--- src/rtl/sc_hs_ro_freq_meter.sv ---
// sc_hs_ro_freq_meter: counts rising edges of one selected ring-oscillator
// output over a programmable window of CLK cycles. Result is reported over a
// START/DONE handshake.
// Optional build macro SC_HS_RO_GLITCH_FILTER_EN: an edge counts only when
// the synchronised samples read 0,1,1 on three consecutive cycles, so any
// high pulse shorter than two CLK cycles is rejected.
module sc_hs_ro_freq_meter #(
  parameter int N_RO        = 4,
  parameter int CNT_W       = 16,
  parameter int WIN_W       = 16,
  parameter int SYNC_STAGES = 2,
  localparam int SEL_W      = (N_RO > 1) ? $clog2(N_RO) : 1
) (
  input  logic             CLK,
  input  logic             RST,
  input  logic             START,
  input  logic [SEL_W-1:0] SEL,
  input  logic [WIN_W-1:0] WINDOW,
  input  logic [N_RO-1:0]  RO_IN,
  output logic             BUSY,
  output logic             DONE,
  output logic             VALID,
  output logic [CNT_W-1:0] COUNT,
  output logic             OVF
);

  typedef enum logic [1:0] {IDLE, ARM, MEASURE, FIN} state_t;

  state_t             state, state_nxt;
  logic [SEL_W-1:0]   sel_q;
  logic [WIN_W-1:0]   win_q;
  logic [WIN_W-1:0]   tmr_q;
  logic [CNT_W-1:0]   cnt_q, cnt_nxt;
  logic               ovf_q, ovf_nxt;
  logic [SYNC_STAGES-1:0] sync_q;
  logic               prev_q;
  logic               cur;
  logic               edge_det;
  logic               accept;
  logic               win_zero;
  logic               tmr_zero;
  logic               meas_last;
`ifdef SC_HS_RO_GLITCH_FILTER_EN
  logic               prev2_q;
`endif

  // Saturating increment: sticks at all-ones instead of wrapping.
  function automatic logic [CNT_W-1:0] sat_inc(input logic [CNT_W-1:0] v);
    if (&v) return v;
    return v + CNT_W'(1);
  endfunction

  assign accept    = (state == IDLE) && START;
  assign win_zero  = (WINDOW == '0);
  assign tmr_zero  = (tmr_q == '0);
  assign meas_last = (state == MEASURE) && tmr_zero;
  assign cur       = sync_q[SYNC_STAGES-1];

`ifdef SC_HS_RO_GLITCH_FILTER_EN
  assign edge_det = ~prev2_q & prev_q & cur;
`else
  assign edge_det = cur & ~prev_q;
`endif

  // FSM state register.
  always_ff @(posedge CLK or posedge RST) begin
    if (RST) state <= IDLE;
    else     state <= state_nxt;
  end

  // FSM next-state logic; ARM and MEASURE both run down tmr_q to zero.
  always_comb begin
    state_nxt = state;
    case (state)
      IDLE:    if (START) state_nxt = win_zero ? FIN : ARM;
      ARM:     if (tmr_zero) state_nxt = MEASURE;
      MEASURE: if (tmr_zero) state_nxt = FIN;
      FIN:     state_nxt = IDLE;
      default: state_nxt = IDLE;
    endcase
  end

  // FSM outputs decoded from the current state.
  always_comb begin
    BUSY = (state == ARM) || (state == MEASURE);
    DONE = (state == FIN);
  end

  // Select and phase timer; ARM lasts SYNC_STAGES+1 cycles, MEASURE win_q cycles.
  always_ff @(posedge CLK or posedge RST) begin
    if (RST) begin
      sel_q <= '0;
      tmr_q <= '0;
    end else if (accept) begin
      sel_q <= SEL;
      tmr_q <= WIN_W'(SYNC_STAGES);
    end else if ((state == ARM) && tmr_zero) begin
      tmr_q <= win_q - WIN_W'(1);
    end else if (!tmr_zero) begin
      tmr_q <= tmr_q - WIN_W'(1);
    end
  end

  // Window length captured with the request; later WINDOW changes are ignored.
  always_ff @(posedge CLK) begin
    if (accept) win_q <= WINDOW;
  end

  // Synchroniser on the selected oscillator plus edge-detect history.
  always_ff @(posedge CLK or posedge RST) begin
    if (RST) begin
      sync_q  <= '0;
      prev_q  <= 1'b0;
`ifdef SC_HS_RO_GLITCH_FILTER_EN
      prev2_q <= 1'b0;
`endif
    end else begin
      sync_q  <= {sync_q[SYNC_STAGES-2:0], RO_IN[sel_q]};
      prev_q  <= cur;
`ifdef SC_HS_RO_GLITCH_FILTER_EN
      prev2_q <= prev_q;
`endif
    end
  end

  // Next counter value; only MEASURE cycles contribute edges.
  always_comb begin
    cnt_nxt = cnt_q;
    ovf_nxt = ovf_q;
    if ((state == MEASURE) && edge_det) begin
      cnt_nxt = sat_inc(cnt_q);
      ovf_nxt = ovf_q | (&cnt_nxt);
    end
  end

  // Working edge counter, cleared on every accepted request.
  always_ff @(posedge CLK) begin
    if (accept) begin
      cnt_q <= '0;
      ovf_q <= 1'b0;
    end else begin
      cnt_q <= cnt_nxt;
      ovf_q <= ovf_nxt;
    end
  end

  // Result registers load on entry to FIN so COUNT is current while DONE is high.
  always_ff @(posedge CLK or posedge RST) begin
    if (RST) begin
      COUNT <= '0;
      OVF   <= 1'b0;
      VALID <= 1'b0;
    end else if (accept && win_zero) begin
      COUNT <= '0;
      OVF   <= 1'b0;
      VALID <= 1'b1;
    end else if (accept) begin
      VALID <= 1'b0;
    end else if (meas_last) begin
      COUNT <= cnt_nxt;
      OVF   <= ovf_nxt;
      VALID <= 1'b1;
    end
  end

endmodule

--- config.mk ---
export PLATFORM = ihp-sg13g2
export DESIGN_NAME = sc_hs_ro_freq_meter
export DESIGN_NICKNAME = d
export VERILOG_FILES = /design/src/rtl/sc_hs_ro_freq_meter.sv
export SDC_FILE = /design/constraint.sdc
export NUM_CORES = 1
export LEC_CHECK = 0
export BUFFER_PORTS_ARGS = -buffer_cell sg13g2_buf_2
export CAP_MARGIN = 20
export CORE_AREA = 25 25 142 145
export DETAILED_ROUTE_END_ITERATION = 10
export DIE_AREA = 0 0 167 170
export GPL_TIMING_DRIVEN = 0
export PLACE_DENSITY = 0.81
export RECOVER_POWER = 50
export SYNTH_ARGS = -nofsm -noshare
export SYNTH_HDL_FRONTEND = slang
export SYNTH_SLANG_ARGS = --single-unit
--- constraint.sdc ---
create_clock -name CLK -period 1.8 [get_ports CLK]
set_input_delay 0.36 -clock CLK [delete_from_list [all_inputs] [get_ports CLK]]
set_output_delay 0.36 -clock CLK [all_outputs]
set_load 0.005 [all_outputs]
# After elaboration in Yosys (flattened, before gate mapping)
# Index checks and enable logic that the tools add are counted.
# W data, S select, Z words.
[word_totals]
reg_bits = 74
inputBits = 25
out_inout_bits = 20
[classes]
add_sub_neg = 3
n_lt_le_gt_ge = 1
n_eq_ne = 8
muxes = 26
bitwise = 3
n_reduce_logical = 15
[op_table]
columns = ["operator", "count"]
rows = [
  ["$mux W16", 10],
  ["$logic_not A16 Y1", 2],
  ["$reduce_and A16 Y1", 2],
  ["$sub A16 B1 Y16 const B", 2],
  ["$add A16 B1 Y16 const B", 1],
  ["$mux W1", 10],
  ["$mux W2", 4],
  ["$pmux W2 S4", 1],
  ["$ne A2 B2 Y1 const B", 3],
  ["$logic_and A1 B1 Y1", 5],
  ["$eq A2 B2 Y1 const B", 2],
  ["$lt A2 B3 Y1 const B", 1],
  ["$ne A3 B2 Y1 const B", 1],
  ["$reduce_and A3 Y1", 1],
  ["$reduce_bool A3 Y1", 1],
  ["$bmux W1 S2", 1],
  ["$eq A2 B1 Y1 const B", 1],
  ["$logic_not A2 Y1", 1],
  ["$ne A2 B1 Y1 const B", 1],
  ["$reduce_and A2 Y1", 1],
  ["$reduce_bool A2 Y1", 1],
  ["$and A1 B1 Y1", 1],
  ["$logic_or A1 B1 Y1", 1],
  ["$not A1 Y1", 1],
  ["$or A1 B1 Y1", 1],
]

# Logic depth before layout (Yosys ltp)
# Gate-level depths: netlist of run 1.
[logic_depth]
ltp_word = 12
mapped_depth = 9
depth_no_buf = 7

# Worst setup path after synthesis of run 1
# Ideal clock, no wire load.
[synth_path]
path_type = "register -> register"
from = "register tmr_q[0]"
to = "register tmr_q[11]"
arrival_time_ps = 1153
t_required_ps = 1678
slack_ps = 525
path_stages_with_launch = 8
n_path_buf = 0
synth_period_minus_slack_ps = 1275
cell_sequence = "dfrbpq_1 -> or4_1 -> nor4_2 -> o21ai_1 -> or4_2 -> nor3_2 -> o21ai_1 -> nor2b_1"
[synth_via]
elab_chain_len = 4
word_cells_on_any_way = 7
classes_between = "add/sub: 1; eq/ne: 1; mux: 3; reduce/logical: 2"
[synth_lines]
columns = ["item", "line", "rtl"]
rows = [
  ["start, declared", "32", "logic [WIN_W-1:0] tmr_q;"],
  ["start signal, assigned", "96", "tmr_q <= WIN_W'(SYNC_STAGES);"],
  ["start signal, assigned", "98", "tmr_q <= win_q - WIN_W'(1);"],
  ["start signal, assigned", "100", "tmr_q <= tmr_q - WIN_W'(1);"],
  ["$sub A16 B1 Y16 or $logic_not A16 Y1 (tied branches)", "100, 55", ""],
  ["$mux W16 or $logic_and A1 B1 Y1 (tied branches)", "99, 97", ""],
  ["$mux W16", "97", "end else if ((state == ARM) && tmr_zero) begin"],
  ["$mux W16", "94", "end else if (accept) begin"],
]
# Parallel ways exist; a longest one is shown, timed or not. The select of a mux whose other input is x is not followed.
# A chain may end at the register's enable or synchronous reset.

# Worst setup path after layout of run 1
[layout_path]
from = "register tmr_q[0]"
to = "register tmr_q[8]"
# The elaborated chain is that of the path after synthesis.

==> flow_metrics.py, run 1 <==
metrics = {
    "critical_path": {
        "worstSetupEndpointType": "flip-flop",
        "ff2ff_path_depth": 8,
        "cp_max_fo": 8,
        "required_ns": 2.02,
        "crit_path_start_kind": "flip-flop",
        "crit_type": "reg2reg",
        "worstPathArrival_ns": 1.87,
    },
    "global_route": {
        "grt.total_usage_pct": 6.28,
        "grt_pass1_vias": 3111,
        "grt_pass1_wl_um": 20200,
        "gr-total-overflow": 0,
        "grt_max_degree": 17,
        "antenna_found_initial": 0,
    },
    "timing": {
        "worst_pin_slew_ns": 0.263,
        "finalCriticalPeriod_ns": 1.65,
        "rsz0062_at_grt": "false",
        "timing.fmax_mhz": 606,
        "hold_viol_final": 0,
        "skew_ns": 0.00467,
        "min_period_over_period_pct": 91.7,
        "setup-violations-final": 0,
        "holdWs_ns": 0.185,
        "drv_fanout": 1,
        "setup-tns-final_ns": 0,
        "slew_violations": 0,
        "maxSlewHeadroom_pct": 89.5,
    },
    "drt": {
        "post_drt_wl_per_cell_um": 25.6,
        "drt_iter0_markers": 186,
        "vias": 3025,
        "ant_nets": 0,
        "routed_wl_um": 12600,
        "drc": 0,
        "viasPerCell": 6.15,
        "drtPass1Iterations": 4,
    },
    "synth": {
        "synth_cell_types": 39,
        "yosysWarnings": 1,
        "synth_area_leaders": "dfrbpq_1 (54%), o21ai_1 (5.7%), mux2_1 (5.4%), nor2_1 (3.9%), a21oi_1 (3.8%)",
        "yosysTopAreaCellShare_pct": 54.1,
        "syn_area_mm2": 0.00670,
        "synthFlopType": "dfrbpq_1",
        "ys_seq_area_share_pct": 54.1,
        "synthCells": 374,
        "synth_area_per_cell_um2": 17.9,
        "ys_seq_elements": 74,
        "yosysTopAreaCell": "dfrbpq_1",
    },
    "final_layout": {
        "fin_util_pct": 57.7,
        "multi_input_area_mm2": 0.00286,
        "drive_gt1_share_pct": 14.4,
        "fillCellCount": 732,
        "fin_cells": 492,
        "diodes": 0,
        "final_nets": 513,
        "area_delta_synth_final_pct": 17.3,
        "regArea_mm2": 0.00363,
    },
    "floorplanning": {
        "core-area_mm2": 0.0136,
        "dieArea_mm2": 0.0284,
        "io_pins": 45,
        "rows": 31,
        "initial_core_util_pct": 49.2,
        "die_w_um": 167,
        "dieHeight_um": 170,
        "nWellTaps": 0,
    },
    "clocking": {
        "hold_buffers": 0,
        "clock-root-buffer": "buf_4",
        "path_clk_slew_ns": 0.03,
        "cts_tree": "done",
        "cts.sinks": 74,
        "insertion_delay_ns": 0.34,
        "clockBufferDepth": 2,
        "cts.htree.levels": 4,
        "cts_made_buffers": 17,
    },
    "run_status": {
        "status": "complete, but fails checks",
        "violations": "max-fanout violations",
    },
    "placement": {
        "dp.cells": 466,
        "port_buffers": 44,
        "hpwlAfterDp_um": 9820,
        "gp_congestion": 0.525,
    },
    "power": {
        "p_per_area_mw_per_mm2": 662,
        "ir_drop_mv": 8.53,
        "leakage_uw": 0.402,
        "fin_total_pwr_uw": 5200,
    },
    "worst_hold_path": {
        "hold_depth": 3,
        "hold_class": "in2reg",
    },
    "flow_run": {
        "max_cap_violations": 0,
    },
}
-- registers in the layout, summed over array words and instances (netlist names), 2 cells and up --
register  cells
COUNT        16
cnt_q        16
tmr_q        16
win_q        16
sel_q         2
state         2
sync_q        2
-- through the flow --
stage	cell area, µm²	setup slack (ns)
after floorplan	6930	0.518
after detailed placement	7440	0.0465
after global placement	7330	0.157
after CTS	7870	0.0396
final	7860	0.149
after global routing	7860	0.0465
-- critical path, stage by stage (launching register included) --
cell and delay (ns):
dfrbpq_1 0.21, nor4_2 0.24, nand2b_2 0.20, nor3_2 0.22, buf_8 0.13, buf_1 0.19
nand3_1 0.13, a21o_1 0.14, a21oi_2 0.06
-- synth_stat cells, drive strengths merged (5+ instances only) --
cell / n
dfrbpq: 74
o21ai: 42
nor2: 38
nand2: 31
a21oi: 30
mux2: 20
nor3: 18
buf: 13
inv: 12
and2: 11
nor2b: 11
nor4: 11
a21o: 10
nand2b: 9
nand3: 9
or2: 7
or4: 5
-- cells by family after synthesis --
kind of cell / synth area share [%]
buffers and inverters: 2.95
AOI/OAI and AO/OA: 12.5
and+or+nand+nor: 23.0
muxes: 5.99
other: 0.108
DFF: 54.1
xor gates and xnor gates: 1.30
-- timing repair --
item	in CTS	in global routing
setup buffers	0	3
setup endpoints to repair	0	4
gates resized for setup	0	0
-- power breakdown --
group / internal (µW) / switching, µW / total, µW
Clock: 680 / 447 / 1130
Combinational: 445 / 381 / 826
Sequential: 2920 / 330 / 3250
-- metal layers --
metal / up-vias / wire length, µm / GRT usage, %
Metal1: 1570 / - / -
Metal2: 1384 / 6700 / 15.9
Metal3: 71 / 5540 / 9.69
Metal4: 0 / 372 / 0.318
Metal5: - / 0 / 0
-- final timing paths --
check,from,endpoint,slack (ns)
worst max-delay path,tmr_q[0],tmr_q[8],0.15
worst min-delay path,WINDOW[13],win_q[13],0.19
worst max register to register,tmr_q[0],tmr_q[8],0.15
worst min register to register,sync_q[0],sync_q[1],0.19
max in group asynchronous,RST,tmr_q[0],0.96
min in group asynchronous,RST,tmr_q[15],0.36
-- placed cells by master, fill, tap and decap left out, types with 18 or more instances in the layout --
cell / netlist / routed
buf_2: 4 / 30
mux2_1: 20 / 20
dfrbpq_1: 74 / 74
inv_1: 12 / 18
tiehi: 1 / 33
nand2_1: 31 / 31
nor2_1: 36 / 36
a21oi_1: 28 / 28
buf_1: 6 / 43
o21ai_1: 42 / 42
-- layout make-up --
class	count	area share, %
Clock inverter	6	0.416
Sequential cell	74	46.1
Tie cell	33	3.05
Clock buffer	17	4.99
Timing Repair Buffer	63	6.42
Buffer	13	1.69
Inverter	12	0.831
Multi-Input combinational cell	274	36.5
Power figures use the tool's default switching activity.
==> inputs of run 2 (changes only) <==
--- a/config.mk
+++ b/config.mk
@@ -5,11 +5,11 @@
 export SDC_FILE = /design/constraint.sdc
 export NUM_CORES = 1
 export LEC_CHECK = 0
+export ABC_AREA = 1
 export BUFFER_PORTS_ARGS = -buffer_cell sg13g2_buf_2
-export CAP_MARGIN = 20
-export CORE_AREA = 25 25 142 145
+export CORE_AREA = 18 18 133 136
 export DETAILED_ROUTE_END_ITERATION = 10
-export DIE_AREA = 0 0 167 170
+export DIE_AREA = 0 0 151 154
 export GPL_TIMING_DRIVEN = 0
 export PLACE_DENSITY = 0.81
 export RECOVER_POWER = 50
==> run 2 against run 1 <==
Hold slack better by 0.0041 ns. Count of clock-buffer cells in the layout up 9. Cell area up 8.4%. Largest cell class unchanged. First-iteration DRC count up 59%. Non-clock buffer count up 69. The flow finishes with violations (max-fanout violations, negative setup slack).
==> flow_metrics.py, run 2 <==
metrics = {
    "drt": {
        "routed_wl_um": 14900,
        "ant_nets": 0,
        "viasPerCell": 5.86,
        "post_drt_wl_per_cell_um": 24.7,
        "drc": 0,
        "drt_iter0_markers": 296,
        "vias": 3535,
        "drtPass1Iterations": 5,
    },
    "floorplanning": {
        "dieArea_mm2": 0.0233,
        "dieHeight_um": 154,
        "die_w_um": 151,
        "nWellTaps": 0,
        "io_pins": 45,
        "rows": 30,
        "initial_core_util_pct": 49.7,
        "core-area_mm2": 0.0130,
    },
    "power": {
        "ir_drop_mv": 6.01,
        "switching_share_pct": 25.9,
        "leakage_uw": 0.334,
        "clkPwrFrac_pct": 20.9,
        "seqPwrFrac_pct": 55.2,
        "p_int_uw": 4260,
        "pwr-share-comb_pct": 23.9,
        "switching_power_uw": 1490,
        "fin_total_pwr_uw": 5750,
        "p_per_area_mw_per_mm2": 675,
    },
    "critical_path": {
        "required_ns": 2.02,
        "cp_max_fo": 7,
        "worstSetupEndpointType": "flip-flop",
        "worstPathArrival_ns": 2.31,
        "path_cells": "nand3_1 > nor2_2 > nand4_1 > buf_1 > nor2_2 > nand4_1 > nor2_2 > nand2_2 > nor2_2 > inv_2 > nor2_2 > nand2_2 > buf_4 > nand2_1 > nand3_1 > nor2_2 > nand2_2 > nand2_2 > nand2_2 > nand2_2",
        "crit_type": "reg2reg",
        "crit_slowest_cell": "dfrbpq_2",
        "slowest_delay_ns": 0.19,
        "crit_path_start_kind": "flip-flop",
    },
    "placement": {
        "dp.cells": 505,
        "gp_congestion": 0.494,
        "hpwlAfterDp_um": 9670,
        "port_buffers": 44,
    },
    "synth": {
        "ys_top_cells_by_count": "dfrbpq_1 (74), a21oi_1 (53), nor2_1 (51), nand2_1 (50), inv_1 (48)",
        "synth_compound_area_share_pct": 13.1,
        "yosysTopAreaCell": "dfrbpq_1",
        "synth_area_per_cell_um2": 15.9,
        "synthXorXnorAreaFrac_pct": 2.92,
        "ys_seq_area_share_pct": 56.0,
        "yosysTopAreaCellShare_pct": 56.0,
        "synthSimpleGateAreaFrac_pct": 20.2,
        "synthCells": 408,
        "synth_area_leaders": "dfrbpq_1 (56%), a21oi_1 (7.4%), nor2_1 (5.7%), nand2_1 (5.6%), o21ai_1 (4.8%)",
        "syn_area_mm2": 0.00647,
        "ys_seq_elements": 74,
        "yosysMostFrequentCell": "dfrbpq_1",
        "yosysWarnings": 1,
        "synthFlopType": "dfrbpq_1",
        "synth_comb_area_leader": "simple AND/OR/NAND/NOR gates",
        "muxShareOfSynthArea_pct": 1.68,
        "synth_cell_types": 26,
    },
    "timing": {
        "min_period_over_period_pct": 116,
        "maxSlewHeadroom_pct": 89.5,
        "setup-tns-final_ns": -3.23,
        "hold_viol_final": 0,
        "worst_pin_slew_ns": 0.264,
        "fin_ws_ns": -0.282,
        "timing.fmax_mhz": 480,
        "rsz0062_at_grt": "true",
        "drv_fanout": 1,
        "setup-violations-final": 30,
        "skew_ns": 0.00660,
        "slew_violations": 0,
        "finalCriticalPeriod_ns": 2.08,
        "holdWs_ns": 0.189,
    },
    "final_layout": {
        "area_delta_synth_final_pct": 31.7,
        "layout_commonest_cell": "buf_1",
        "layout_common_cells": "buf_1 (107), dfrbpq_1 (57), inv_1 (52)",
        "final_nets": 615,
        "fin_cells": 603,
        "diodes": 0,
        "fin_util_pct": 65.5,
        "drive_gt1_share_pct": 22.4,
    },
    "global_route": {
        "grt_max_degree": 17,
        "antenna_found_initial": 0,
        "grt.total_usage_pct": 8.64,
        "grt_pass1_vias": 3363,
        "grt_pass1_wl_um": 22300,
        "gr-total-overflow": 0,
    },
    "clocking": {
        "cts.htree.levels": 4,
        "path_clk_slew_ns": 0.03,
        "cts_tree": "done",
        "clockBufferDepth": 2,
        "clock-root-buffer": "buf_4",
        "insertion_delay_ns": 0.34,
        "cts.sinks": 74,
        "cts_made_buffers": 17,
    },
    "flow_run": {
        "max_cap_violations": 0,
    },
    "run_status": {
        "status": "complete, but fails checks",
        "violations": "max-fanout violations, negative setup slack",
    },
    "worst_hold_path": {
        "hold_class": "in2reg",
    },
}
## run 2: cell count changes in the layout (fill, tap and decap cells not counted), moves of 10 or more
| cell | delta |
|---|---|
| buf_1 | +64 |
| inv_1 | +34 |
| dfrbpq_1 | -17 |
| dfrbpq_2 | +17 |
| nand2_2 | +17 |
| nor2_2 | +15 |
| mux2_1 | -14 |
| a21oi_1 | +12 |
| nor3_1 | -12 |
| a21oi_2 | +11 |
| and2_1 | -10 |
| buf_2 | +10 |
## run 2: final timing paths
path / start / endpoint / slack [ns] / cells after the start
setup / recovery: cnt_q[2] / OVF / -0.28 / 20
hold / removal: SEL[1] / sel_q[1] / 0.19 / 3
setup reg to reg: cnt_q[2] / OVF / -0.28 / 20
hold reg to reg: sync_q[0] / sync_q[1] / 0.21 / 0
max in group asynchronous: RST / tmr_q[2] / 0.91 / 5
min in group asynchronous: RST / COUNT[9] / 0.42 / 3
## run 2: area by class of cell
cell class / instances / area [µm²]
Buffer: 14 / 120
Tie cell: 33 / 240
Sequential cell: 74 / 3660
Fill cell: 643 / 4490
Inverter: 49 / 272
Timing Repair Buffer: 131 / 1110
Multi-Input combinational cell: 270 / 2630
Clock inverter: 6 / 32.7
Clock buffer: 26 / 457
## run 2: critical path: cells and delay by family, from the launching register on
family,cells,cell delay (ns)
flops,1,0.19
buf+inv,3,0.28
simple gates,17,1.52
## run 2: metrics by stage
stage	setup slack [ns]	area [µm²]
after floorplan	-0.121	6700
after global placement	-0.379	7100
after detailed placement	-0.661	7260
after CTS	-0.120	8250
after global routing	-0.456	8520
final	-0.282	8520
## run 2: kinds of logic after synthesis
group | count (synthesis)
AND/OR/NAND/NOR | 159
flip-flops | 74
AO/OA/AOI/OAI | 92
XOR/XNOR | 13
multiplexers | 6
buffers and inverters | 63
other | 1
## run 2: repair_timing
| action | CTS | global route |
|---|---|---|
| hold buffers | 0 | 0 |
| endpoints found under the setup margin | 38 | 42 |
| pin swaps | 24 | 28 |
| gates resized for setup | 27 | 42 |
| setup buffers | 53 | 22 |
## run 2: routing by layer
metal / global-route usage [%] / part of all wire, % / routed length (µm) / vias up
Metal5: 0 / 0.013 / 2 / -
Metal1: - / - / - / 1741
Metal2: 23.8 / 54 / 8090 / 1587
Metal4: 0.346 / 8.5 / 1270 / 4
Metal3: 11.7 / 37 / 5530 / 203
## run 2: power by group through the flow
| stage | logic (µW) | clock network [µW] | registers [µW] |
|---|---|---|---|
| 5_1_grt | 1520 | 1300 | 3210 |
| 4_1_cts | 1250 | 1210 | 3140 |
| 2_1_floorplan | 742 | 0 | 3100 |
| 3_3_place_gp | 1020 | 0 | 3150 |
| 6_report | 1370 | 1200 | 3170 |
| 3_5_place_dp | 1110 | 0 | 3160 |
==> inputs of run 3 (changes only) <==
--- a/config.mk
+++ b/config.mk
@@ -5,11 +5,10 @@
 export SDC_FILE = /design/constraint.sdc
 export NUM_CORES = 1
 export LEC_CHECK = 0
-export ABC_AREA = 1
 export BUFFER_PORTS_ARGS = -buffer_cell sg13g2_buf_2
-export CORE_AREA = 18 18 133 136
+export CORE_AREA = 18 18 135 138
 export DETAILED_ROUTE_END_ITERATION = 10
-export DIE_AREA = 0 0 151 154
+export DIE_AREA = 0 0 153 156
 export GPL_TIMING_DRIVEN = 0
 export PLACE_DENSITY = 0.81
 export RECOVER_POWER = 50
==> run 3 against run 2 <==
The flow finishes with violations (max-fanout violations). Cell count is 19% lower. Fmax grew 28%. Sequential cell count unchanged. Global-route usage down 1.1 points. Register-to-register slack improved by 0.46 ns. Critical endpoint is now tmr_q[11]. Largest power group unchanged.
==> flow_metrics.py, run 3 (synthesized netlist as in run 1, its figures left out) <==
metrics = {
    "run_status": {
        "status": "complete, but fails checks",
        "violations": "max-fanout violations",
    },
    "final_layout": {
        "diodes": 0,
        "fin_util_pct": 57.4,
        "final_nets": 512,
        "layout_common_cells": "dfrbpq_1 (74), buf_1 (42), o21ai_1 (42), nor2_1 (36), tiehi (33)",
        "final_area_mm2": 0.00785,
        "drive_gt1_share_pct": 14.5,
        "layout_commonest_cell": "dfrbpq_1",
        "area_delta_synth_final_pct": 17.2,
    },
    "drt": {
        "drt_iter0_markers": 211,
        "post_drt_wl_per_cell_um": 25.4,
        "drtPass1Iterations": 4,
        "routed_wl_um": 12500,
        "drc": 0,
        "viasPerCell": 6.15,
        "dr_wl_metal3_um": 5360,
        "ant_nets": 0,
        "vias": 3020,
        "metal2_length_um": 6670,
        "wl_metal4_um": 404,
        "routed.top_layer": "Metal5",
    },
    "floorplanning": {
        "io_pins": 45,
        "initial_core_util_pct": 49.0,
        "rows": 31,
        "dieHeight_um": 156,
        "die_w_um": 153,
        "dieArea_mm2": 0.0239,
        "core-area_mm2": 0.0137,
        "nWellTaps": 0,
    },
    "power": {
        "switching_share_pct": 22.1,
        "p_per_area_mw_per_mm2": 662,
        "seqPwrFrac_pct": 62.5,
        "p_int_uw": 4040,
        "pwr-share-comb_pct": 16.0,
        "fin_total_pwr_uw": 5190,
        "switching_power_uw": 1150,
        "clkPwrFrac_pct": 21.5,
        "leakage_uw": 0.408,
        "ir_drop_mv": 7.73,
    },
    "global_route": {
        "gr-total-overflow": 0,
        "antenna_found_initial": 0,
        "grt_pass1_vias": 3120,
        "grt_max_degree": 17,
        "grt.total_usage_pct": 7.51,
        "grt_pass1_wl_um": 20100,
    },
    "timing": {
        "maxSlewHeadroom_pct": 89.9,
        "finalCriticalPeriod_ns": 1.62,
        "fin_ws_ns": 0.178,
        "timing.fmax_mhz": 617,
        "rsz0062_at_grt": "false",
        "setup-violations-final": 0,
        "skew_ns": 0.00443,
        "min_period_over_period_pct": 90.1,
        "worst_pin_slew_ns": 0.254,
        "hold_viol_final": 0,
        "slew_violations": 0,
        "drv_fanout": 1,
        "setup-tns-final_ns": 0,
    },
    "clocking": {
        "path_clk_slew_ns": 0.03,
        "clockBufferDepth": 2,
        "hold_buffers": 0,
        "cts_tree": "done",
        "ctsResizeCount": 0,
        "cts.htree.levels": 4,
        "clock-root-buffer": "buf_4",
        "cts_made_buffers": 17,
        "insertion_delay_ns": 0.34,
        "cts.sinks": 74,
        "post-cts-setup-buffers": 0,
    },
    "placement": {
        "port_buffers": 44,
        "hpwlAfterDp_um": 9640,
        "pre_cts_slack_ns": 0.0367,
        "gp_congestion": 0.540,
        "place_area_mm2": 0.00744,
    },
    "critical_path": {
        "worstSetupEndpointType": "flip-flop",
        "crit_type": "reg2reg",
        "worstPathArrival_ns": 1.84,
        "required_ns": 2.01,
        "cp_max_fo": 8,
        "crit_path_start_kind": "flip-flop",
    },
    "worst_hold_path": {
        "hold_class": "reg2reg",
    },
    "flow_run": {
        "max_cap_violations": 0,
    },
}
run 3: changes by cell type in the layout (fill, tap and decap cells not counted), sizes merged, moves of 10 or more:
cell | previous run | this run
nor3 | 4 | 18
nand2 | 56 | 31
nor2 | 57 | 38
and2 | 1 | 11
a21oi | 53 | 30
mux2 | 6 | 20
buf | 171 | 92
inv | 55 | 18
run 3: layer usage:
metal / GRT usage (%) / vias up
Metal5: 0 / -
Metal2: 19.9 / 1357
Metal4: 0 / 4
Metal1: - / 1568
Metal3: 11.3 / 91
run 3: cell type report:
class / count / area (µm²)
timing repair buffer: 62 / 497
sequential: 74 / 3630
fill: 731 / 5820
tie: 33 / 240
multi-input combinational: 274 / 2860
clock inverter: 6 / 32.7
clock buffer: 17 / 392
inverter: 12 / 65.3
buffer: 13 / 132
run 3: path summary, 6_finish.rpt:
kind,from,endpoint,slack [ns],cells past startpoint
max in group asynchronous,RST,COUNT[4],0.88,5
min in group asynchronous,RST,tmr_q[15],0.37,3
min,sync_q[0],sync_q[1],0.19,0
max reg2reg,tmr_q[0],tmr_q[11],0.18,8
max,tmr_q[0],tmr_q[11],0.18,8
min reg2reg,sync_q[0],sync_q[1],0.19,0
run 3: per-stage QoR:
step                hold slack (ns)  instances
floorplan                     0.184        406
global placement              0.185        450
detailed placement            0.186        465
CTS                           0.185        488
global route                  0.182        491
finish                        0.194        491
run 3: power by group through the flow:
stage | sequential, µW | combinational (µW) | clock (µW)
6_report | 3250 | 830 | 1120
5_1_grt | 3310 | 930 | 1200
4_1_cts | 3250 | 828 | 1130
3_5_place_dp | 3270 | 820 | 0
3_3_place_gp | 3240 | 781 | 0
2_1_floorplan | 3160 | 668 | 0
run 3: critical path, stage by stage (launching register included):
cell	delay, ns
dfrbpq_1	0.21
nor4_2	0.22
nand2b_2	0.20
nor3_2	0.22
buf_8	0.13
buf_1	0.19
a21oi_1	0.12
o21ai_1	0.11
nor2b_1	0.11
